$ cat src/rtl/rv_writeback_pkg.sv
// rv_writeback_pkg
//   Shared definitions for the uRV write-back stage:
//   - load funct3 encodings (LDST_B/H/W/BU/HU)
//   - write-back FSM state encoding (exposed on the debug port)
//   Optional feature macro used by the files of this block: RV_WB_MUL_EN
package rv_writeback_pkg;

   localparam logic [2:0] LDST_B  = 3'b000;
   localparam logic [2:0] LDST_H  = 3'b001;
   localparam logic [2:0] LDST_W  = 3'b010;
   localparam logic [2:0] LDST_BU = 3'b100;
   localparam logic [2:0] LDST_HU = 3'b101;

   typedef enum logic [0:0] {
      ST_IDLE      = 1'b0,
      ST_LOAD_WAIT = 1'b1
   } wb_state_e;

endpackage

$ cat src/rtl/rv_writeback_if.sv
// rv_writeback_if
//   Bundles every non-clock/reset signal of the write-back stage.
//   master : X stage / data memory side (drives x_*, dm_*, mul_*)
//   slave  : rv_writeback (drives w_stall_o, rf_*, dbg_state_o)
//   Handshake: there is no ready. An instruction presented with x_valid_i=1
//   is accepted on a rising edge where w_stall_o=0; while w_stall_o=1 the
//   producer must hold it. dm_load_done_i is a single-cycle data-valid
//   qualifier for dm_data_l_i and has no backpressure.
//   Optional: RV_WB_MUL_EN adds mul_result_i and x_mul_i.
interface rv_writeback_if;
   import rv_writeback_pkg::*;

   logic        x_valid_i;
   logic [4:0]  x_rd_i;
   logic [31:0] x_rd_value_i;
   logic        x_rd_write_i;
   logic        x_load_i;
   logic [2:0]  x_fun_i;
   logic [1:0]  x_dm_addr_i;
   logic [31:0] dm_data_l_i;
   logic        dm_load_done_i;
   logic        w_stall_o;
   logic [4:0]  rf_rd_o;
   logic [31:0] rf_rd_value_o;
   logic        rf_rd_store_o;
   logic        rf_bypass_write_o;
   logic [31:0] rf_bypass_value_o;
   wb_state_e   dbg_state_o;
`ifdef RV_WB_MUL_EN
   logic [31:0] mul_result_i;
   logic        x_mul_i;
`endif

   modport master (
`ifdef RV_WB_MUL_EN
      output mul_result_i, x_mul_i,
`endif
      output x_valid_i, x_rd_i, x_rd_value_i, x_rd_write_i, x_load_i,
      output x_fun_i, x_dm_addr_i, dm_data_l_i, dm_load_done_i,
      input  w_stall_o, rf_rd_o, rf_rd_value_o, rf_rd_store_o,
      input  rf_bypass_write_o, rf_bypass_value_o, dbg_state_o
   );

   modport slave (
`ifdef RV_WB_MUL_EN
      input  mul_result_i, x_mul_i,
`endif
      input  x_valid_i, x_rd_i, x_rd_value_i, x_rd_write_i, x_load_i,
      input  x_fun_i, x_dm_addr_i, dm_data_l_i, dm_load_done_i,
      output w_stall_o, rf_rd_o, rf_rd_value_o, rf_rd_store_o,
      output rf_bypass_write_o, rf_bypass_value_o, dbg_state_o
   );

endinterface

$ cat src/rtl/rv_writeback_load_align.sv
// rv_load_align
//   Purely combinational load data aligner / extender.
//   i_fun   : load funct3
//   i_addr  : byte offset of the load address
//   i_data  : raw 32-bit data memory word
//   o_value : register file value
//   Byte loads pick the byte at i_addr, halfword loads the half at i_addr[1];
//   B/H sign-extend, BU/HU zero-extend, everything else passes the word.
module rv_load_align
   import rv_writeback_pkg::*;
(
   input  logic [2:0]  i_fun,
   input  logic [1:0]  i_addr,
   input  logic [31:0] i_data,
   output logic [31:0] o_value
);

   logic [7:0]  w_byte;
   logic [15:0] w_half;

   always_comb begin
      w_byte = i_data[7:0];
      case (i_addr)
         2'd0:    w_byte = i_data[7:0];
         2'd1:    w_byte = i_data[15:8];
         2'd2:    w_byte = i_data[23:16];
         default: w_byte = i_data[31:24];
      endcase
      // Halfword offset bit 0 is deliberately ignored (misaligned halves
      // are not trapped here).
      w_half = i_addr[1] ? i_data[31:16] : i_data[15:0];
   end

   always_comb begin
      o_value = i_data;
      case (i_fun)
         LDST_B:  o_value = {{24{w_byte[7]}}, w_byte};
         LDST_BU: o_value = {24'h0, w_byte};
         LDST_H:  o_value = {{16{w_half[15]}}, w_half};
         LDST_HU: o_value = {16'h0, w_half};
         default: o_value = i_data;
      endcase
   end

endmodule

$ cat src/rtl/rv_writeback.sv
// rv_writeback
//   Final (W) pipeline stage of the uRV core.
//   clk_i   : core clock, rising edge
//   rst_n_i : asynchronous active-low reset
//   wb      : rv_writeback_if.slave (X stage results, data memory read
//             data, register file write port, W->X bypass, stall, debug state)
//   The W registers capture the X stage whenever the stage is not stalled.
//   A load in W stalls the pipe until dm_load_done_i, then is aligned and
//   written in that same cycle. Loads (and multiplies) never use the early
//   bypass.
//   Optional: RV_WB_MUL_EN selects mul_result_i as the write value for
//   instructions flagged x_mul_i.
module rv_writeback
   import rv_writeback_pkg::*;
(
   input  logic clk_i,
   input  logic rst_n_i,
   rv_writeback_if.slave wb
);

   logic        r_valid;
   logic [4:0]  r_rd;
   logic [31:0] r_value;
   logic        r_write;
   logic        r_load;
   logic [2:0]  r_fun;
   logic [1:0]  r_addr;
`ifdef RV_WB_MUL_EN
   logic        r_mul;
`endif

   wb_state_e   r_state;
   wb_state_e   w_state_nxt;

   logic        w_stall;
   logic        w_store;
   logic        w_bypass;
   logic [31:0] w_load_value;
   logic [31:0] w_rd_value;

   rv_load_align u_align (
      .i_fun   (r_fun),
      .i_addr  (r_addr),
      .i_data  (wb.dm_data_l_i),
      .o_value (w_load_value)
   );

   // W pipeline registers: hold everything while a load waits.
   always_ff @(posedge clk_i or negedge rst_n_i) begin
      if (!rst_n_i) begin
         r_valid <= 1'b0;
         r_rd    <= 5'd0;
         r_value <= 32'd0;
         r_write <= 1'b0;
         r_load  <= 1'b0;
         r_fun   <= 3'd0;
         r_addr  <= 2'd0;
`ifdef RV_WB_MUL_EN
         r_mul   <= 1'b0;
`endif
      end else if (!w_stall) begin
         r_valid <= wb.x_valid_i;
         r_rd    <= wb.x_rd_i;
         r_value <= wb.x_rd_value_i;
         r_write <= wb.x_rd_write_i;
         r_load  <= wb.x_load_i;
         r_fun   <= wb.x_fun_i;
         r_addr  <= wb.x_dm_addr_i;
`ifdef RV_WB_MUL_EN
         r_mul   <= wb.x_mul_i;
`endif
      end
   end

   // FSM: state register
   always_ff @(posedge clk_i or negedge rst_n_i) begin
      if (!rst_n_i) r_state <= ST_IDLE;
      else          r_state <= w_state_nxt;
   end

   // FSM: next state. A load captured while done is already high (the
   // previous load completing) stays in IDLE; stall itself is derived from
   // the W registers, so the state is informational for the debug port.
   always_comb begin
      w_state_nxt = r_state;
      case (r_state)
         ST_IDLE: begin
            if (!w_stall && wb.x_valid_i && wb.x_load_i && !wb.dm_load_done_i)
               w_state_nxt = ST_LOAD_WAIT;
         end
         ST_LOAD_WAIT: begin
            if (wb.dm_load_done_i)
               w_state_nxt = ST_IDLE;
         end
         default: w_state_nxt = ST_IDLE;
      endcase
   end

   // FSM: outputs
   always_comb begin
      w_stall  = r_valid & r_load & ~wb.dm_load_done_i;
      w_store  = r_valid & r_write & (~r_load | wb.dm_load_done_i);
`ifdef RV_WB_MUL_EN
      w_bypass = r_valid & r_write & ~r_load & ~r_mul;
`else
      w_bypass = r_valid & r_write & ~r_load;
`endif
      w_rd_value = r_value;
      if (r_load)
         w_rd_value = w_load_value;
`ifdef RV_WB_MUL_EN
      else if (r_mul)
         w_rd_value = wb.mul_result_i;
`endif
   end

   assign wb.w_stall_o         = w_stall;
   assign wb.rf_rd_o           = r_rd;
   assign wb.rf_rd_value_o     = w_rd_value;
   assign wb.rf_rd_store_o     = w_store;
   assign wb.rf_bypass_write_o = w_bypass;
   assign wb.rf_bypass_value_o = r_value;
   assign wb.dbg_state_o       = r_state;

endmodule

$ cat src/flat_wrapper.sv
// flat-port wrapper written by rule: the top's interface ports become plain ports
module rv_writeback_flat import rv_writeback_pkg::*;
  (clk_i, rst_n_i, wb_x_valid_i, wb_x_rd_i, wb_x_rd_value_i, wb_x_rd_write_i, wb_x_load_i, wb_x_fun_i, wb_x_dm_addr_i, wb_dm_data_l_i, wb_dm_load_done_i, wb_w_stall_o, wb_rf_rd_o, wb_rf_rd_value_o, wb_rf_rd_store_o, wb_rf_bypass_write_o, wb_rf_bypass_value_o, wb_dbg_state_o);
  rv_writeback_if wb_i ();
  input  logic clk_i;
  input  logic rst_n_i;
  input wire logic [$bits(wb_i.x_valid_i)-1:0] wb_x_valid_i;
  input wire logic [$bits(wb_i.x_rd_i)-1:0] wb_x_rd_i;
  input wire logic [$bits(wb_i.x_rd_value_i)-1:0] wb_x_rd_value_i;
  input wire logic [$bits(wb_i.x_rd_write_i)-1:0] wb_x_rd_write_i;
  input wire logic [$bits(wb_i.x_load_i)-1:0] wb_x_load_i;
  input wire logic [$bits(wb_i.x_fun_i)-1:0] wb_x_fun_i;
  input wire logic [$bits(wb_i.x_dm_addr_i)-1:0] wb_x_dm_addr_i;
  input wire logic [$bits(wb_i.dm_data_l_i)-1:0] wb_dm_data_l_i;
  input wire logic [$bits(wb_i.dm_load_done_i)-1:0] wb_dm_load_done_i;
  output wire logic [$bits(wb_i.w_stall_o)-1:0] wb_w_stall_o;
  output wire logic [$bits(wb_i.rf_rd_o)-1:0] wb_rf_rd_o;
  output wire logic [$bits(wb_i.rf_rd_value_o)-1:0] wb_rf_rd_value_o;
  output wire logic [$bits(wb_i.rf_rd_store_o)-1:0] wb_rf_rd_store_o;
  output wire logic [$bits(wb_i.rf_bypass_write_o)-1:0] wb_rf_bypass_write_o;
  output wire logic [$bits(wb_i.rf_bypass_value_o)-1:0] wb_rf_bypass_value_o;
  output wire logic [$bits(wb_i.dbg_state_o)-1:0] wb_dbg_state_o;
  assign wb_i.x_valid_i = wb_x_valid_i;
  assign wb_i.x_rd_i = wb_x_rd_i;
  assign wb_i.x_rd_value_i = wb_x_rd_value_i;
  assign wb_i.x_rd_write_i = wb_x_rd_write_i;
  assign wb_i.x_load_i = wb_x_load_i;
  assign wb_i.x_fun_i = wb_x_fun_i;
  assign wb_i.x_dm_addr_i = wb_x_dm_addr_i;
  assign wb_i.dm_data_l_i = wb_dm_data_l_i;
  assign wb_i.dm_load_done_i = wb_dm_load_done_i;
  assign wb_w_stall_o = wb_i.w_stall_o;
  assign wb_rf_rd_o = wb_i.rf_rd_o;
  assign wb_rf_rd_value_o = wb_i.rf_rd_value_o;
  assign wb_rf_rd_store_o = wb_i.rf_rd_store_o;
  assign wb_rf_bypass_write_o = wb_i.rf_bypass_write_o;
  assign wb_rf_bypass_value_o = wb_i.rf_bypass_value_o;
  assign wb_dbg_state_o = wb_i.dbg_state_o;
  rv_writeback u_core (.clk_i(clk_i), .rst_n_i(rst_n_i), .wb(wb_i));
endmodule
$ cat config.mk
export PLATFORM = asap7
export DESIGN_NAME = rv_writeback_flat
export DESIGN_NICKNAME = d
export VERILOG_FILES = /design/src/rtl/rv_writeback_pkg.sv /design/src/rtl/rv_writeback_if.sv /design/src/rtl/rv_writeback_load_align.sv /design/src/rtl/rv_writeback.sv /design/src/flat_wrapper.sv
export SDC_FILE = /design/constraint.sdc
export NUM_CORES = 1
export LEC_CHECK = 0
export BUFFER_PORTS_ARGS = -buffer_cell BUFx4_ASAP7_75t_R
export CORE_MARGIN = 0.5
export CORE_UTILIZATION = 55
export CORNER = TC
export CTS_CLUSTER_DIAMETER = 15
export CTS_CLUSTER_SIZE = 12
export DETAILED_ROUTE_END_ITERATION = 6
export GPL_ROUTABILITY_DRIVEN = 0
export PLACE_DENSITY_LB_ADDON = 0.08
export SYNTH_ARGS = -nofsm -noshare
export SYNTH_HDL_FRONTEND = slang
export SYNTH_SLANG_ARGS = --single-unit
$ cat constraint.sdc
# times in ps, capacitances in fF
create_clock -name clk_i -period 530 [get_ports clk_i]
set_input_delay 53 -clock clk_i [delete_from_list [all_inputs] [get_ports clk_i]]
set_output_delay 53 -clock clk_i [all_outputs]
set_load 0.5 [all_outputs]
$ cat asap7_excerpts/config.mk
# Excerpt of asap7/config.mk
# The design's config.mk overrides what is set with ?=.
export DONT_USE_CELLS          = *x1p*_ASAP7* *xp*_ASAP7*
export DONT_USE_CELLS          += SDF* ICG*
export MIN_ROUTING_LAYER       ?= M2
export MIN_CLK_ROUTING_LAYER   ?= M4
export MAX_ROUTING_LAYER       ?= M7
$ cat asap7_excerpts/tech.lef
# Excerpt of asap7/lef/asap7_tech_1x_201209.lef
LAYER M1
  TYPE ROUTING ;
  DIRECTION VERTICAL ;
  PITCH 0.036 ;
  WIDTH 0.018 ;
END M1
LAYER M2
  TYPE ROUTING ;
  DIRECTION HORIZONTAL ;
  WIDTH 0.018 ;
  PITCH 0.045 0.036 ;
END M2
LAYER M3
  TYPE ROUTING ;
  DIRECTION VERTICAL ;
  PITCH 0.036 ;
  WIDTH 0.018 ;
END M3
LAYER M4
  TYPE ROUTING ;
  DIRECTION HORIZONTAL ;
  PITCH 0.048 ;
  WIDTH 0.024 ;
END M4
LAYER M5
  TYPE ROUTING ;
  DIRECTION VERTICAL ;
  PITCH 0.048 ;
  WIDTH 0.024 ;
END M5
LAYER M6
  TYPE ROUTING ;
  DIRECTION HORIZONTAL ;
  PITCH 0.064 ;
  WIDTH 0.032 ;
END M6
LAYER M7
  TYPE ROUTING ;
  DIRECTION VERTICAL ;
  PITCH 0.064 ;
  WIDTH 0.032 ;
  TYPE ROUTING ;
  DIRECTION VERTICAL ;
END M7
# Excerpt of asap7/lef/asap7sc7p5t_28_R_1x_220121a.lef
SITE asap7sc7p5t
  CLASS CORE ;
  SIZE 0.054 BY 0.270 ;
END asap7sc7p5t
$ cat asap7_excerpts/setRC.tcl
# Excerpt of asap7/setRC.tcl
# kohm/um and fF/um, for estimates until the routed wires are extracted.
set_layer_rc -layer M2 -resistance 4.62311E-02 -capacitance 1.84542E-01
set_layer_rc -layer M3 -resistance 3.63251E-02 -capacitance 1.53955E-01
set_layer_rc -layer M4 -resistance 2.03083E-02 -capacitance 1.89434E-01
set_layer_rc -layer M5 -resistance 1.93005E-02 -capacitance 1.71593E-01
set_layer_rc -layer M6 -resistance 1.18619E-02 -capacitance 1.76146E-01
set_layer_rc -layer M7 -resistance 1.25311E-02 -capacitance 1.47030E-01
set_wire_rc -signal -resistance 3.23151E-02 -capacitance 1.73323E-01
set_wire_rc -clock -resistance 5.13971E-02 -capacitance 1.44549E-01
$ cat asap7_excerpts/cells.lib
/* Excerpt of the cell library that the flow read, with its values unchanged. It holds, for a
   selection of cell families, the type with the most instances after synthesis of the first run. It
   also covers part of the worst setup path after synthesis of the first run. Delay tables are given
   for some arcs of that path, cut to the rows and columns near its slews and loads. Of an arc's
   conditions, only those that set its delay on the path are kept. All files have the units and
   conditions of the first. Other cells, attributes and tables are omitted. */
/* asap7/lib/NLDM/asap7sc7p5t_AO_RVT_TT_nldm_211120.lib.gz */
library (asap7sc7p5t_AO_RVT_TT_nldm_211120) {
  delay_model : table_lookup;
  capacitive_load_unit (1,ff);
  leakage_power_unit : "1pW";
  time_unit : "1ps";
  voltage_unit : "1V";
  nom_temperature : 25;
  nom_voltage : 0.7;
  operating_conditions (PVT_0P7V_25C) {
    process : 1;
    temperature : 25;
    voltage : 0.7;
  }
  lu_table_template (delay_template_7x7_x1) {
    variable_1 : input_net_transition;
    variable_2 : total_output_net_capacitance;
  }
  cell (AO21x1_ASAP7_75t_R) {
    area : 0.08748;
    leakage_power () {
      value : 121.333;
    }
    pin (Y) {
      direction : output;
      function : "(A1 * A2) + (B)";
    }
    pin (A1) {
      direction : input;
      capacitance : 0.556025;
    }
    pin (A2) {
      direction : input;
      capacitance : 0.57002;
    }
    pin (B) {
      direction : input;
      capacitance : 0.570737;
    }
  }
  cell (AO32x1_ASAP7_75t_R) {
    area : 0.11664;
    pin (Y) {
      direction : output;
      function : "(A1 * A2 * A3) + (B1 * B2)";
      timing () {
        related_pin : "B1";
        timing_sense : positive_unate;
        timing_type : combinational;
        when : "(A1 * A2 * !A3 * B2)";
        cell_fall (delay_template_7x7_x1) {
          index_1 ("5, 10");
          index_2 ("0.72, 1.44");
          values ( \
            "28.1341, 31.5512", \
            "29.5465, 33.0748" \
          );
        }
      }
    }
    pin (A1) {
      direction : input;
      capacitance : 0.502399;
    }
    pin (A2) {
      direction : input;
      capacitance : 0.416872;
    }
    pin (A3) {
      direction : input;
      capacitance : 0.465327;
    }
    pin (B1) {
      direction : input;
      capacitance : 0.443051;
    }
    pin (B2) {
      direction : input;
      capacitance : 0.401133;
    }
  }
}
/* asap7/lib/NLDM/asap7sc7p5t_INVBUF_RVT_TT_nldm_220122.lib.gz */
library (asap7sc7p5t_INVBUF_RVT_TT_nldm_211120) {
  lu_table_template (delay_template_7x7_x1) {
    variable_1 : input_net_transition;
    variable_2 : total_output_net_capacitance;
  }
  cell (BUFx3_ASAP7_75t_R) {
    area : 0.08748;
    pin (Y) {
      direction : output;
      function : "A";
      timing () {
        related_pin : "A";
        timing_sense : positive_unate;
        timing_type : combinational;
        cell_fall (delay_template_7x7_x1) {
          index_1 ("5, 10, 20");
          index_2 ("1.44, 2.88, 5.76");
          values ( \
            "16.6395, 18.8667, 22.6254", \
            "18.3329, 20.5664, 24.3236", \
            "22.0225, 24.2364, 27.9728" \
          );
        }
      }
    }
    pin (A) {
      direction : input;
      capacitance : 0.62959;
    }
  }
  cell (INVx1_ASAP7_75t_R) {
    area : 0.04374;
    leakage_power () {
      value : 51.1588;
    }
    pin (Y) {
      direction : output;
      function : "!A";
    }
    pin (A) {
      direction : input;
      capacitance : 0.619928;
    }
  }
}
/* asap7/lib/NLDM/asap7sc7p5t_OA_RVT_TT_nldm_211120.lib.gz */
library (asap7sc7p5t_OA_RVT_TT_nldm_211120) {
  lu_table_template (delay_template_7x7_x1) {
    variable_1 : input_net_transition;
    variable_2 : total_output_net_capacitance;
  }
  cell (OA21x2_ASAP7_75t_R) {
    area : 0.10206;
    pin (Y) {
      direction : output;
      function : "(A1 * B) + (A2 * B)";
      timing () {
        related_pin : "A1";
        timing_sense : positive_unate;
        timing_type : combinational;
        cell_fall (delay_template_7x7_x1) {
          index_1 ("10, 20, 40");
          index_2 ("1.44, 2.88");
          values ( \
            "25.1168, 28.5936", \
            "27.6404, 31.1131", \
            "32.2388, 35.7356" \
          );
        }
      }
    }
    pin (A1) {
      direction : input;
      capacitance : 0.554684;
    }
    pin (A2) {
      direction : input;
      capacitance : 0.584891;
    }
    pin (B) {
      direction : input;
      capacitance : 0.572654;
    }
  }
}
/* asap7/lib/NLDM/asap7sc7p5t_SEQ_RVT_TT_nldm_220123.lib */
library (asap7sc7p5t_SEQ_RVT_TT_nldm_220123) {
  lu_table_template (delay_template_7x7) {
    variable_1 : input_net_transition;
    variable_2 : total_output_net_capacitance;
  }
  cell (DFFASRHQNx1_ASAP7_75t_R) {
    area : 0.37908;
    leakage_power () {
      value : 288.555;
    }
    pin (QN) {
      direction : output;
      function : "IQN";
      timing () {
        related_pin : "CLK";
        timing_sense : non_unate;
        timing_type : rising_edge;
        cell_fall (delay_template_7x7) {
          index_1 ("5, 10");
          index_2 ("1.44, 2.88, 5.76");
          values ( \
            "58.133, 67.2161, 80.6453", \
            "59.8579, 68.9454, 82.3745" \
          );
        }
      }
    }
    pin (CLK) {
      direction : input;
      capacitance : 0.462899;
    }
    pin (D) {
      direction : input;
      capacitance : 0.561679;
    }
    pin (RESETN) {
      direction : input;
      capacitance : 0.73979;
    }
    pin (SETN) {
      direction : input;
      capacitance : 1.07945;
    }
    ff (IQN,IQNN) {
      clear : "!SETN";
      clocked_on : "CLK";
      next_state : "!D";
      preset : "!RESETN";
    }
  }
}
/* asap7/lib/NLDM/asap7sc7p5t_SIMPLE_RVT_TT_nldm_211120.lib.gz */
library (asap7sc7p5t_SIMPLE_RVT_TT_nldm_211120) {
  lu_table_template (delay_template_7x7_x1) {
    variable_1 : input_net_transition;
    variable_2 : total_output_net_capacitance;
  }
  cell (AND2x2_ASAP7_75t_R) {
    area : 0.08748;
    pin (Y) {
      direction : output;
      function : "(A * B)";
      timing () {
        related_pin : "A";
        timing_sense : positive_unate;
        timing_type : combinational;
        cell_fall (delay_template_7x7_x1) {
          index_1 ("20, 40, 80");
          index_2 ("1.44, 2.88");
          values ( \
            "25.4196, 28.5315", \
            "32.0602, 35.2617", \
            "42.0096, 45.4473" \
          );
        }
      }
    }
    pin (A) {
      direction : input;
      capacitance : 0.483326;
    }
    pin (B) {
      direction : input;
      capacitance : 0.526322;
    }
  }
  cell (NOR2x1_ASAP7_75t_R) {
    area : 0.08748;
    leakage_power () {
      value : 82.0628;
    }
    pin (Y) {
      direction : output;
      function : "(!A * !B)";
    }
    pin (A) {
      direction : input;
      capacitance : 1.00136;
    }
    pin (B) {
      direction : input;
      capacitance : 1.01718;
    }
  }
}
Cells and area after synthesis of the first run, for the excerpt's cell types
{"cell_type": "AO21x1", "n": 56, "area_um2": 4.899}
{"cell_type": "DFFASRHQNx1", "n": 46, "area_um2": 17.438}
{"cell_type": "NOR2x1", "n": 46, "area_um2": 4.024}
{"cell_type": "INVx1", "n": 44, "area_um2": 1.925}
{"cell_type": "OA21x2", "n": 24, "area_um2": 2.449}
{"cell_type": "AND2x2", "n": 20, "area_um2": 1.750}
{"cell_type": "BUFx3", "n": 8, "area_um2": 0.700}
{"cell_type": "AO32x1", "n": 1, "area_um2": 0.117}
{"cell_type": "types not in the excerpt (21)", "n": 134, "area_um2": 16.023}
{"cell_type": "total", "n": 379, "area_um2": 49.324}

Worst setup path after synthesis of the first run, arc by arc
No wires, ideal clock.
{"block": "synth_launch", "path_kind": "flip-flop to output port", "launch_clk_at_ps": 0.0}
{"cell_type": "DFFASRHQNx1", "pins": "CLK->QN", "edges": "rise->fall", "input_slew_ps": 0.0, "load_fF": 4.72, "cell_delay_ps": 74.1, "out_arrival_ps": 74.1}
{"cell_type": "AND2x2", "pins": "A->Y", "edges": "fall->fall", "input_slew_ps": 49.8, "load_fF": 1.45, "cell_delay_ps": 34.5, "out_arrival_ps": 108.6}
{"cell_type": "AO21x1", "pins": "B->Y", "edges": "fall->fall", "input_slew_ps": 11.3, "load_fF": 0.44, "cell_delay_ps": 21.2, "out_arrival_ps": 129.8}
{"cell_type": "AO32x1", "pins": "B1->Y", "edges": "fall->fall", "input_slew_ps": 8.7, "load_fF": 0.63, "cell_delay_ps": 28.7, "out_arrival_ps": 158.6}
{"cell_type": "BUFx3", "pins": "A->Y", "edges": "fall->fall", "input_slew_ps": 11.4, "load_fF": 5.03, "cell_delay_ps": 23.9, "out_arrival_ps": 182.5}
{"cell_type": "BUFx6f", "pins": "A->Y", "edges": "fall->fall", "input_slew_ps": 15.9, "load_fF": 5.55, "cell_delay_ps": 21.9, "out_arrival_ps": 204.3}
{"cell_type": "OA21x2", "pins": "A1->Y", "edges": "fall->fall", "input_slew_ps": 11.1, "load_fF": 0.50, "cell_delay_ps": 23.1, "out_arrival_ps": 227.4}
{"block": "synth_capture", "t_arrival_ps": 227.4, "t_required_ps": 477.0, "slack_ps": 249.6}

==> results of run 1 <==
## layout make-up
cell class              instances  area (µm²)
clock buffers                   6       0.437
inverters                      48        2.19
multi-input cells             249        26.5
tie cells                      46        2.01
flip-flops and latches         46        17.4
well taps                      68        1.98
clock inverters                 2       0.160
repair buffers                156        15.9
fillers                       508        19.7
## cells in the final DEF, fill, tap and decap left out, types with 8 or more instances in the layout
cell	count
BUFx4	152
AO21x1	56
NOR2x1	46
DFFASRHQNx1	46
TIEHIx1	46
INVx1	44
OA21x2	24
AOI22x1	24
AND2x2	20
AO221x1	20
NAND2x1	16
AND3x1	8
AOI221x1	8
## where the power goes
group,leakage (nW),internal [mW],switching [mW]
clock,0.588,0.0132,0.0344
sequential,8.16,0.0921,0.0131
combinational,39.0,0.0806,0.0552
total,47.7,0.186,0.103
## critical path, cell delays in order (launching register included)
cell and delay [ps]:
DFFASRHQNx1 127, INVx2 113, AO21x1 48, OR3x1 28, OA22x2 26, BUFx4 26
## sequential cells by signal, indices dropped and copies added, names as in the netlist
name and cells:
u_core.r_fun 3, u_core.wb.rf_rd_o 5, u_core.wb.rf_bypass_value_o 32, u_core.r_addr 2, u_core.r_valid 1, u_core.r_load 1
u_core.r_write 1, u_core.wb.dbg_state_o 1
## path summary, 6_finish.rpt
| path | startpoint | to | slack [ps] | depth (start not counted) |
|---|---|---|---|---|
| setup / recovery | u_core.r_fun[1] | wb_rf_rd_value_o[7] | 47 | 5 |
| hold / removal | rst_n_i | u_core.wb.rf_rd_o[3] | 5 | 1 |
| setup reg to reg | u_core.r_load | u_core.wb.rf_bypass_value_o[21] | 193 | 5 |
| hold reg to reg | u_core.wb.dbg_state_o | u_core.wb.dbg_state_o | 69 | 2 |
| max in group asynchronous | rst_n_i | u_core.wb.rf_bypass_value_o[25] | 489 | 1 |
| min in group clk_i | wb_x_rd_write_i | u_core.r_write | 14 | 2 |
## layer usage
metal | GRT usage [%] | vias up | part of all wire (%)
M7 | 0 | - | 0
M6 | 0 | 0 | 0
M5 | 5.19 | 0 | 6.6
M4 | 3.46 | 94 | 12
M3 | 26.1 | 370 | 48
M2 | 29.9 | 2231 | 33
M1 | - | 1615 | -
## synthesized netlist by cell type, drive strengths merged
| library cell | number | area [µm²] |
|---|---|---|
| AND2 | 20 | 1.75 |
| AND3 | 8 | 0.700 |
| AND4 | 1 | 0.102 |
| AO21 | 57 | 5.00 |
| AO221 | 20 | 2.92 |
| AO32 | 1 | 0.117 |
| AOI211 | 2 | 0.350 |
| AOI22 | 24 | 3.50 |
| AOI221 | 8 | 1.63 |
| BUF | 35 | 3.19 |
| DFFASRHQN | 46 | 17.4 |
| INV | 48 | 2.19 |
| NAND2 | 16 | 1.40 |
| NOR2 | 46 | 4.02 |
| OA21 | 24 | 2.45 |
| OA211 | 6 | 0.700 |
| OA22 | 6 | 0.875 |
| OAI21 | 2 | 0.233 |
| OR2 | 2 | 0.175 |
| OR3 | 5 | 0.437 |
| OR4 | 1 | 0.102 |
| TIEHI | 1 | 0.0437 |
## kinds of logic (layout without fill, tap and decap cells)
group | Yosys count | in the layout | share of synthesized area, %
buffers and inverters | 83 | 212 | 10.9
AOI/OAI and AO/OA | 150 | 150 | 36.0
and+or+nand+nor | 99 | 99 | 17.6
other | 1 | 46 | 0.0887
DFF | 46 | 46 | 35.4
## through the flow
stage / util, % / setup WS [ps] / hold WS, ps / cells / total power, mW
2_1_floorplan: - / 250 / 31.8 / 424 / 0.187
3_3_place_gp: 76.5 / 128 / 71.7 / 613 / 0.242
3_5_place_dp: 76.5 / 124 / 72.4 / 613 / 0.243
4_1_cts: 77.1 / 53.7 / 9.43 / 621 / 0.289
5_1_grt: 77.1 / 33.2 / 3.61 / 621 / 0.299
6_report: 77.1 / 46.7 / 5.41 / 621 / 0.289
==> summary.md, run 1 <==
| Metric | Value |
|---|---|
| Outcome | `complete, no violations` |
| Hold Buf Count CTS | `0` |
| Sequential area share after synthesis | `35.4%` |
| WL M2 | `393 µm` |
| Post-Syn Instances | `379` |
| Starting DRC count in detailed routing | `103` |
| M3 WL | `568 µm` |
| Sink Count | `46` |
| DRC violations left | `0` |
| Port buffer count | `152` |
| Initial Utilization | `57.2%` |
| Core footprint | `86.3 µm²` |
| Number of CTS-inserted buffers | `5` |
| PD cells | `4340 nW/µm²` |
| Synth warn | `1` |
| Pins Over Slew Limit | `0` |
| CP Max Fanout | `46` |
| Clock latency on the worst-skew pair | `57 ps` |
| CTS tree | `done` |
| Post-DP Area | `65.9 µm²` |
| Die height | `10.5 µm` |
| M4 Routed Length | `143 µm` |
| Finished Cell Area | `66.5 µm²` |
| Critical path class | `reg2out` |
| Post-route antenna net violation count | `0` |
| Die width | `10.5 µm` |
| Die area | `110 µm²` |
| Row count | `34` |
| Largest net degree at the start of global routing | `57` |
| Via count | `4310` |
| Share of cells above drive strength 1 | `41.0%` |
| WP data required | `477 ps` |
| Max-slew headroom | `39.8%` |
| Syn Area/Cell | `0.130 µm²` |
| Nets | `632` |
| Yosys cell types | `29` |
| Fmax | `2070 MHz` |
| Worst hold path class | `in2async` |
| Vias per inst | `6.94` |
| Clk_skew | `5.75 ps` |
| Worst Path Arrival | `430 ps` |
| Max Cap Viol | `0` |
| TNS Setup | `0 ps` |
| Total Wirelength | `1.18 mm` |
| Critical path capture point type | `output port` |
| Ports | `153` |
| Final worst path period need | `483 ps` |
| Final Hold Vio Count | `0` |
| DRT Pass-1 Iters | `4` |
| Tcrit/Tclk final | `91.2%` |
| Detail Placement HPWL | `912 µm` |
| Grt ovf | `0` |
| First-pass GRT wire length | `1.88 mm` |
| VDD IR max | `0.00125 V` |
| Vias in the first global route | `4182` |
| CTS resizes | `0` |
| Worst-path clk slew | `44 ps` |
| Root Driver | `BUFx2` |
| Setup crit start kind | `flop` |
| Post-Syn Area | `49.3 µm²` |
| Max clock buf depth | `2` |
| # diodes | `0` |
| Tightest Pin Transition | `193 ps` |
| Layout area overhead | `34.9%` |
| Post-CTS setup buffers | `0` |
| Leakage power | `47.7 nW` |
| Setup-failing EPs final | `0` |
| Synthesis-stage register bit count | `46` |
| H-Tree Level Count | `2` |
| GRT Total Usage | `13.2%` |
| RSZ-0062 raised after global routing | `no` |
| Wirelength per Cell | `1.91 µm` |
Power figures use the tool's default switching activity.
==> run 2, diff against run 1 <==
Settings changed: ABC_AREA set to 1, CORE_UTILIZATION 55 to 54.
==> run 2 against run 1 <==
Setup slack better by 14 ps. Sequential share of layout area rose by 0.50 points. Combinational power fell by 5%. Die area down 2.8%. Count of clock-buffer cells in the layout unchanged. Power down 3.2%. Sequential power hardly changed. Clock skew decreased by 1.7 ps. Synthesized area is 4.8% lower. Utilization decreased by 0.11 points. Cell count up 2.7%.
==> summary.md, run 2 <==
| Metric | Value |
|---|---|
| RSZ-0062 raised after global routing | `no` |
| Vias per inst | `6.33 (-8.8%)` |
| Sink Count | `46 (unchanged)` |
| Complex-gate fraction of the synthesized area | `31.5% (-4.5 points)` |
| Syn Area/Cell | `0.122 µm² (-6.6%)` |
| Clk_skew | `4.01 ps (-1.73 ps)` |
| M3 WL | `533 µm (-6.2%)` |
| Synth warn | `1 (unchanged)` |
| R2r setup slk | `217 ps (+24 ps)` |
| Max-slew headroom | `44.7% (+4.9 points)` |
| CTS resizes | `0 (unchanged)` |
| Row count | `34 (unchanged)` |
| Critical path capture point type | `output port` |
| Filler instances | `492 (-3.1%)` |
| Synthesis-stage register bit count | `46 (unchanged)` |
| Pins Over Slew Limit | `0 (unchanged)` |
| Detail Placement HPWL | `896 µm (-1.7%)` |
| Hold Buf Count CTS | `0 (unchanged)` |
| GRT Total Usage | `13.0% (-0.19 points)` |
| Wirelength per Cell | `1.74 µm (-8.8%)` |
| Most frequent cells in the layout | `BUFx4, AO21x1, INVx1` |
| Worst r2r src | `u_core.r_load` |
| Synth top area cells | `DFFASRHQNx1, AOI21x1, AO21x1` |
| Nets | `650 (+2.8%)` |
| CTS tree | `done` |
| Ports | `153 (unchanged)` |
| Largest net degree at the start of global routing | `52 (-8.8%)` |
| Outcome | `complete, no violations` |
| Fmax | `2130 MHz (+3.1%)` |
| Initial Utilization | `55.4% (-1.8 points)` |
| Port buffer count | `152 (unchanged)` |
| PD cells | `4280 nW/µm² (-1.4%)` |
| Tcrit/Tclk final | `88.5% (-2.7 points)` |
| Worst-path clk slew | `45 ps (about the same)` |
| Seq. cell area | `17.4 µm² (unchanged)` |
| Leakage power | `47.9 nW (+0.37%)` |
| WL M2 | `364 µm (-7.4%)` |
| Post-route antenna net violation count | `0 (unchanged)` |
| Area of the multi-input gates | `24.8 µm² (-6.3%)` |
| Crit path top cell by count | `NAND2x1` |
| VDD IR max | `0.00156 V (+25%)` |
| Final worst path period need | `469 ps (-14.4 ps)` |
| Critical path class | `reg2out` |
| Number of flip-flops in the largest register | `32 (unchanged)` |
| Layout area overhead | `39.1%` |
| Clock latency on the worst-skew pair | `55 ps (-2 ps)` |
| Max Cap Viol | `0 (unchanged)` |
| First-pass GRT wire length | `1.79 mm (-4.6%)` |
| Post-Syn Area | `46.9 µm² (-4.8%)` |
| Tightest Pin Transition | `177 ps (-15.7 ps)` |
| Vias in the first global route | `3913 (-6.4%)` |
| Setup crit start kind | `flop` |
| Worst r2r dst | `u_core.wb.rf_bypass_value_o[7]` |
| DRC violations left | `0 (unchanged)` |
| Root Driver | `BUFx2` |
| Die area | `107 µm² (-2.8%)` |
| Total Wirelength | `1.11 mm (-6.3%)` |
| M4 Routed Length | `130 µm (-9.1%)` |
| CP Max Fanout | `16 (-65%)` |
| Worst hold-check slack | `6.13 ps (+0.715 ps)` |
| Via count | `4037 (-6.3%)` |
| Worst-path cell chain | `NAND2x2 -> NAND2x1 -> NAND2x1 -> NAND2x1 -> AOI21x1 -> AOI21x1 -> BUFx4` |
| Post-CTS setup buffers | `0 (unchanged)` |
| TNS Setup | `0 ps (unchanged)` |
| Core footprint | `84.8 µm² (-1.7%)` |
| Yosys cell types | `22 (-24%)` |
| H-Tree Level Count | `2 (unchanged)` |
| Starting DRC count in detailed routing | `97 (-5.8%)` |
| Area leader, netlist | `DFFASRHQNx1` |
| Post-Syn Instances | `386 (+1.8%)` |
| Synth top area share | `37.2% (+1.8 points)` |
| Most common cell in the netlist | `AO21x1` |
| Largest family of logic cells by synthesized area | `compound AO/OA/AOI/OAI gates` |
| Slowest CP cell | `DFFASRHQNx1` |
| Setup-failing EPs final | `0 (unchanged)` |
| Die width | `10.3 µm (-1.4%)` |
| Die height | `10.3 µm (-1.4%)` |
| Final Hold Vio Count | `0 (unchanged)` |
| WP data required | `477 ps (about the same)` |
| Adder-cell area share of the yosys netlist | `0% (unchanged)` |
| # diodes | `0 (unchanged)` |
| Slowest stage delay, CP | `122 ps (-5 ps)` |
| Worst hold path class | `in2async` |
| Most common cell after layout, fill and taps aside | `BUFx4` |
| Worst Path Arrival | `416 ps (-14 ps)` |
| Synth Flop Type | `DFFASRHQNx1` |
| Sequential area share after synthesis | `37.2% (+1.8 points)` |
| Max clock buf depth | `2 (unchanged)` |
| Share of cells above drive strength 1 | `38.4% (-2.6 points)` |
| Simple-gate share of the synthesized area | `21.3% (+3.7 points)` |
| Worst-case reg-to-reg path depth | `4 (-1)` |
| Post-synthesis xor/xnor area fraction | `0% (unchanged)` |
| Number of CTS-inserted buffers | `5 (unchanged)` |
| FFs w/ async S/R, synth | `100% (unchanged)` |
| DRT Pass-1 Iters | `4 (unchanged)` |
| Grt ovf | `0 (unchanged)` |
| Top cells by count, synth | `AO21x1, INVx1, AOI21x1` |
[run 2: cell types whose count changed in the layout (fill, tap and decap cells not counted), sizes merged, moves of 6 or more]
cell	delta
OA22	-6
OAI21	+8
AND2	+20
OA211	-6
AOI21	+53
AOI22	-21
AO221	-20
INV	+10
OA21	-14
AOI221	-8
[run 2: per-stage QoR]
step                utilization [%]  setup WS, ps  cells  total power, mW  instance area [µm²]
finish                         77.0          61.1    638            0.279                 65.3
global route                   77.0          47.5    638            0.288                 65.3
CTS                            77.0          64.8    638            0.280                 65.3
detailed placement             76.4           136    631            0.236                 64.8
global placement               76.4           148    631            0.234                 64.8
floorplan                         -           241    431            0.178                 48.9
[run 2: layer usage]
layer / track usage (%) / vias up / part of all wire [%]
M1: - / 1549 / -
M2: 27.5 / 2076 / 33
M3: 24.8 / 309 / 48
M4: 5.28 / 103 / 12
M5: 6.34 / 0 / 7.3
M6: 0 / 0 / 0
M7: 0 / - / 0
[run 2: worst max-delay path by stage]
| stage | slack, ps | to | start | cells past startpoint |
|---|---|---|---|---|
| after floorplan | 241 | wb_rf_rd_value_o[16] | u_core.r_fun[1] | 7 |
| after global placement | 148 | wb_rf_rd_value_o[22] | u_core.r_addr[1] | 7 |
| after detailed placement | 136 | wb_rf_rd_value_o[26] | u_core.r_addr[1] | 7 |
| after CTS | 65 | wb_rf_rd_value_o[26] | u_core.r_addr[1] | 7 |
| after global routing | 47 | wb_rf_rd_value_o[17] | u_core.r_addr[1] | 7 |
| final | 61 | wb_rf_rd_value_o[17] | u_core.r_addr[1] | 7 |
[run 2: worst max-delay path: cells and delay by family, from the launching register on]
family	cells	cell delay, ps
flops	1	122
compound gates	2	105
simple gates	4	89
buf+inv	1	33
[run 2: power breakdown]
part,switching [mW],internal (mW),leakage (nW)
clock,0.0340,0.0125,0.512
combinational,0.0549,0.0737,39.3
sequential,0.0122,0.0922,8.16
total,0.101,0.178,47.9
[run 2: cells by family (layout without fill, tap and decap cells)]
logic type	count (synthesis)	after routing
compound gates	142	142
simple gates	113	113
buf+inv	84	223
flops	46	46
other cells	1	46
[run 2: cell type report]
cell class,count,area share (%)
Multi-Input combinational cell,255,38.0
Sequential cell,46,26.7
Timing Repair Buffer,157,24.4
Inverter,59,4.00
Tie cell,46,3.08
Tap cell,68,3.04
Clock buffer,6,0.670
Clock inverter,1,0.134
==> run 3, diff against run 2 <==
Settings changed: CORE_UTILIZATION 54 to 55, SYNTH_HIERARCHICAL set to 1, SYNTH_MINIMUM_KEEP_SIZE set to 0.
==> run 3 against run 2 <==
Die area rose by 21%. Sequential cell count is the same. Largest power group unchanged. Synthesized area increased by 26%. Routed wire length grew 23%. Clock power increased by 4.3%. Critical endpoint is now wb_rf_rd_value_o[30]. Global-route usage up 0.37 points.
==> summary.md, run 3 <==
| Metric | Value |
|---|---|
| Cell count after placement | `727 (+15%)` |
| Fmax | `2140 MHz (+0.56%)` |
| Critical path capture point type | `output port` |
| Filler instances | `607 (+23%)` |
| M4 Usage GRT | `3.87% (-1.4 points)` |
| Most frequent cells in the layout | `BUFx4, INVx1, OAI21x1` |
| DRC violations left | `0 (unchanged)` |
| Sink Count | `46 (unchanged)` |
| CTS tree | `done` |
| Detail Placement HPWL | `1.05 mm (+17%)` |
| VDD IR max | `0.00207 V (+32%)` |
| Tcrit/Tclk final | `88.0% (-0.49 points)` |
| GR Util M2 | `30.4% (+2.9 points)` |
| Post-route antenna net violation count | `0 (unchanged)` |
| Tightest Pin Transition | `223 ps (+46.2 ps)` |
| Grt ovf | `0 (unchanged)` |
| RSZ-0062 raised after global routing | `no` |
| Post-Syn Instances | `482 (+25%)` |
| Number of flip-flops in the largest register | `32 (unchanged)` |
| Starting DRC count in detailed routing | `49 (-49%)` |
| Via count | `4837 (+20%)` |
| Clock latency on the worst-skew pair | `59 ps (+4 ps)` |
| Setup-failing EPs final | `0 (unchanged)` |
| Worst r2r src | `u_core/r_load` |
| Worst Path Arrival | `413 ps (-3 ps)` |
| TNS Setup | `0 ps (unchanged)` |
| Number of CTS-inserted buffers | `5 (unchanged)` |
| Die height | `11.4 µm (+10%)` |
| WP data required | `477 ps (about the same)` |
| Worst-case reg-to-reg path depth | `4 (unchanged)` |
| Leakage power | `55.1 nW (+15%)` |
| Synthesis-stage register bit count | `46 (unchanged)` |
| FFs w/ async S/R, synth | `100% (unchanged)` |
| GRT Total Usage | `13.3% (+0.37 points)` |
| Max Cap Viol | `0 (unchanged)` |
| Final worst path period need | `466 ps (-2.61 ps)` |
| H-Tree Level Count | `2 (unchanged)` |
| GR Util M3 | `26.8% (+1.9 points)` |
| Setup crit start kind | `flop` |
| PD cells | `4020 nW/µm² (-6.1%)` |
| Clk_skew | `6.37 ps (+2.36 ps)` |
| # diodes | `0 (unchanged)` |
| Setup WS post-layout | `63.7 ps (+2.61 ps)` |
| Sequential area share after synthesis | `29.6% (-7.6 points)` |
| Total power | `307 µW (+9.8%)` |
| Share of cells above drive strength 1 | `30.8% (-7.6 points)` |
| Die width | `11.4 µm (+10%)` |
| Synth Flop Type | `DFFASRHQNx1` |
| Max clock buf depth | `2 (unchanged)` |
| Worst-path clk slew | `44 ps (about the same)` |
| Most common cell after layout, fill and taps aside | `BUFx4` |
| Initial Utilization | `55.7% (+0.36 points)` |
| Pre-CTS WS | `95.8 ps (-39.8 ps)` |
| Synth warn | `34 (+33)` |
| Critical path class | `reg2out` |
| Seq. cell area | `17.4 µm² (unchanged)` |
| Yosys cell types | `25 (+14%)` |
| Worst hold path class | `in2async` |
| Row count | `38 (+12%)` |
| Fin cells | `738 (+16%)` |
| Total Wirelength | `1.37 mm (+23%)` |
| Die area | `129 µm² (+21%)` |
| Nets | `741 (+14%)` |
| CP Max Fanout | `13 (-3)` |
| Vias in the first global route | `4651 (+19%)` |
| Root Driver | `BUFx2` |
| Synth top area share | `29.6% (-7.6 points)` |
| Critical Path Source | `u_core/r_addr[1]` |
| Max-slew headroom | `30.3% (-14 points)` |
| CTS resizes | `0 (unchanged)` |
| Area of the multi-input gates | `33.0 µm² (+33%)` |
| Top cells by count, synth | `INVx1, OAI21x1, AO21x1` |
| Post-Syn Area | `59.0 µm² (+26%)` |
| First-pass GRT wire length | `2.16 mm (+20%)` |
| Outcome | `complete, no violations` |
| Most Crowded Layer GR | `M2` |
| Ports | `153 (unchanged)` |
| Pins Over Slew Limit | `0 (unchanged)` |
| Core footprint | `106 µm² (+25%)` |
| Synth top area cells | `DFFASRHQNx1, OAI21x1, NAND3x1` |
| Port buffer count | `152 (unchanged)` |
| Final Hold Vio Count | `0 (unchanged)` |
| Syn Area/Cell | `0.122 µm² (+0.63%)` |
| Area leader, netlist | `DFFASRHQNx1` |
| Wirelength per Cell | `1.85 µm (+6.4%)` |
| Most common cell in the netlist | `INVx1` |
| DRT Pass-1 Iters | `4 (unchanged)` |
| Layout area overhead | `29.4%` |
| Vias per inst | `6.55 (+3.6%)` |
| Largest net degree at the start of global routing | `48 (-7.7%)` |
-- run 3: repair_timing --
item | CTS | global route
endpoints found under the setup margin | 0 | 1
endpoints found under the hold margin | 0 | 1
hold buffers | 0 | 1
setup buffers | 0 | 2
-- run 3: final cells by class --
type	count	share of cell area, %
repair buffers	161	21.6
well taps	76	2.90
tie cells	46	2.64
clock buffers	6	0.573
multi-input cells	296	43.2
flip-flops and latches	46	22.8
inverters	105	6.11
clock inverters	2	0.210
-- run 3: stage by stage --
| step | cell area, µm² | hold slack (ps) | utilization [%] |
|---|---|---|---|
| floorplan | 60.9 | 31.8 | - |
| global placement | 75.4 | 58.8 | 71.2 |
| detailed placement | 75.4 | 58.5 | 71.2 |
| CTS | 76.0 | 0.339 | 71.8 |
| global route | 76.3 | 3.24 | 72.1 |
| finish | 76.3 | 4.79 | 72.1 |
-- run 3: final timing paths --
check,slack [ps],end
min in group clk_i,11,u_core/r_write
worst max-delay path,64,wb_rf_rd_value_o[30]
worst min-delay path,5,u_core/wb.rf_bypass_value_o[14]
worst min register to register,56,u_core/wb.dbg_state_o
max in group asynchronous,483,u_core/wb.rf_bypass_value_o[29]
worst max register to register,247,u_core/wb.rf_bypass_value_o[5]
-- run 3: layer usage --
metal / vias up / routed length, µm / part of all wire (%)
M5: 0 / 74 / 5.4
M3: 372 / 670 / 49
M1: 1836 / - / -
M7: - / 0 / 0
M4: 99 / 142 / 10
M2: 2530 / 478 / 35
M6: 0 / 0 / 0
-- run 3: cell families (layout without fill, tap and decap cells) --
| group | after synthesis | count (layout) | share of synthesized area (%) |
|---|---|---|---|
| AOI/OAI and AO/OA | 159 | 159 | 29.4 |
| xor gates and xnor gates | 1 | 1 | 0.272 |
| buffers and inverters | 139 | 274 | 14.5 |
| DFF | 46 | 46 | 29.6 |
| other | 1 | 46 | 0.0742 |
| and+or+nand+nor | 136 | 136 | 26.2 |
-- run 3: power by group --
| group | leakage, nW | internal, mW | switching [mW] |
|---|---|---|---|
| logic | 46.4 | 0.0785 | 0.0818 |
| clock network | 0.588 | 0.0132 | 0.0352 |
| registers | 8.17 | 0.0917 | 0.00626 |
| total | 55.1 | 0.183 | 0.123 |
-- run 3: worst max-delay path: stages (launching register included) --
cell and delay, ps:
DFFASRHQNx1 64, INVx1 66, INVx2 58, NAND2x1 27, AOI21x1 19, AOI21x1 25, BUFx6f 29, OAI21x1 12
AO21x1 26, BUFx4 27
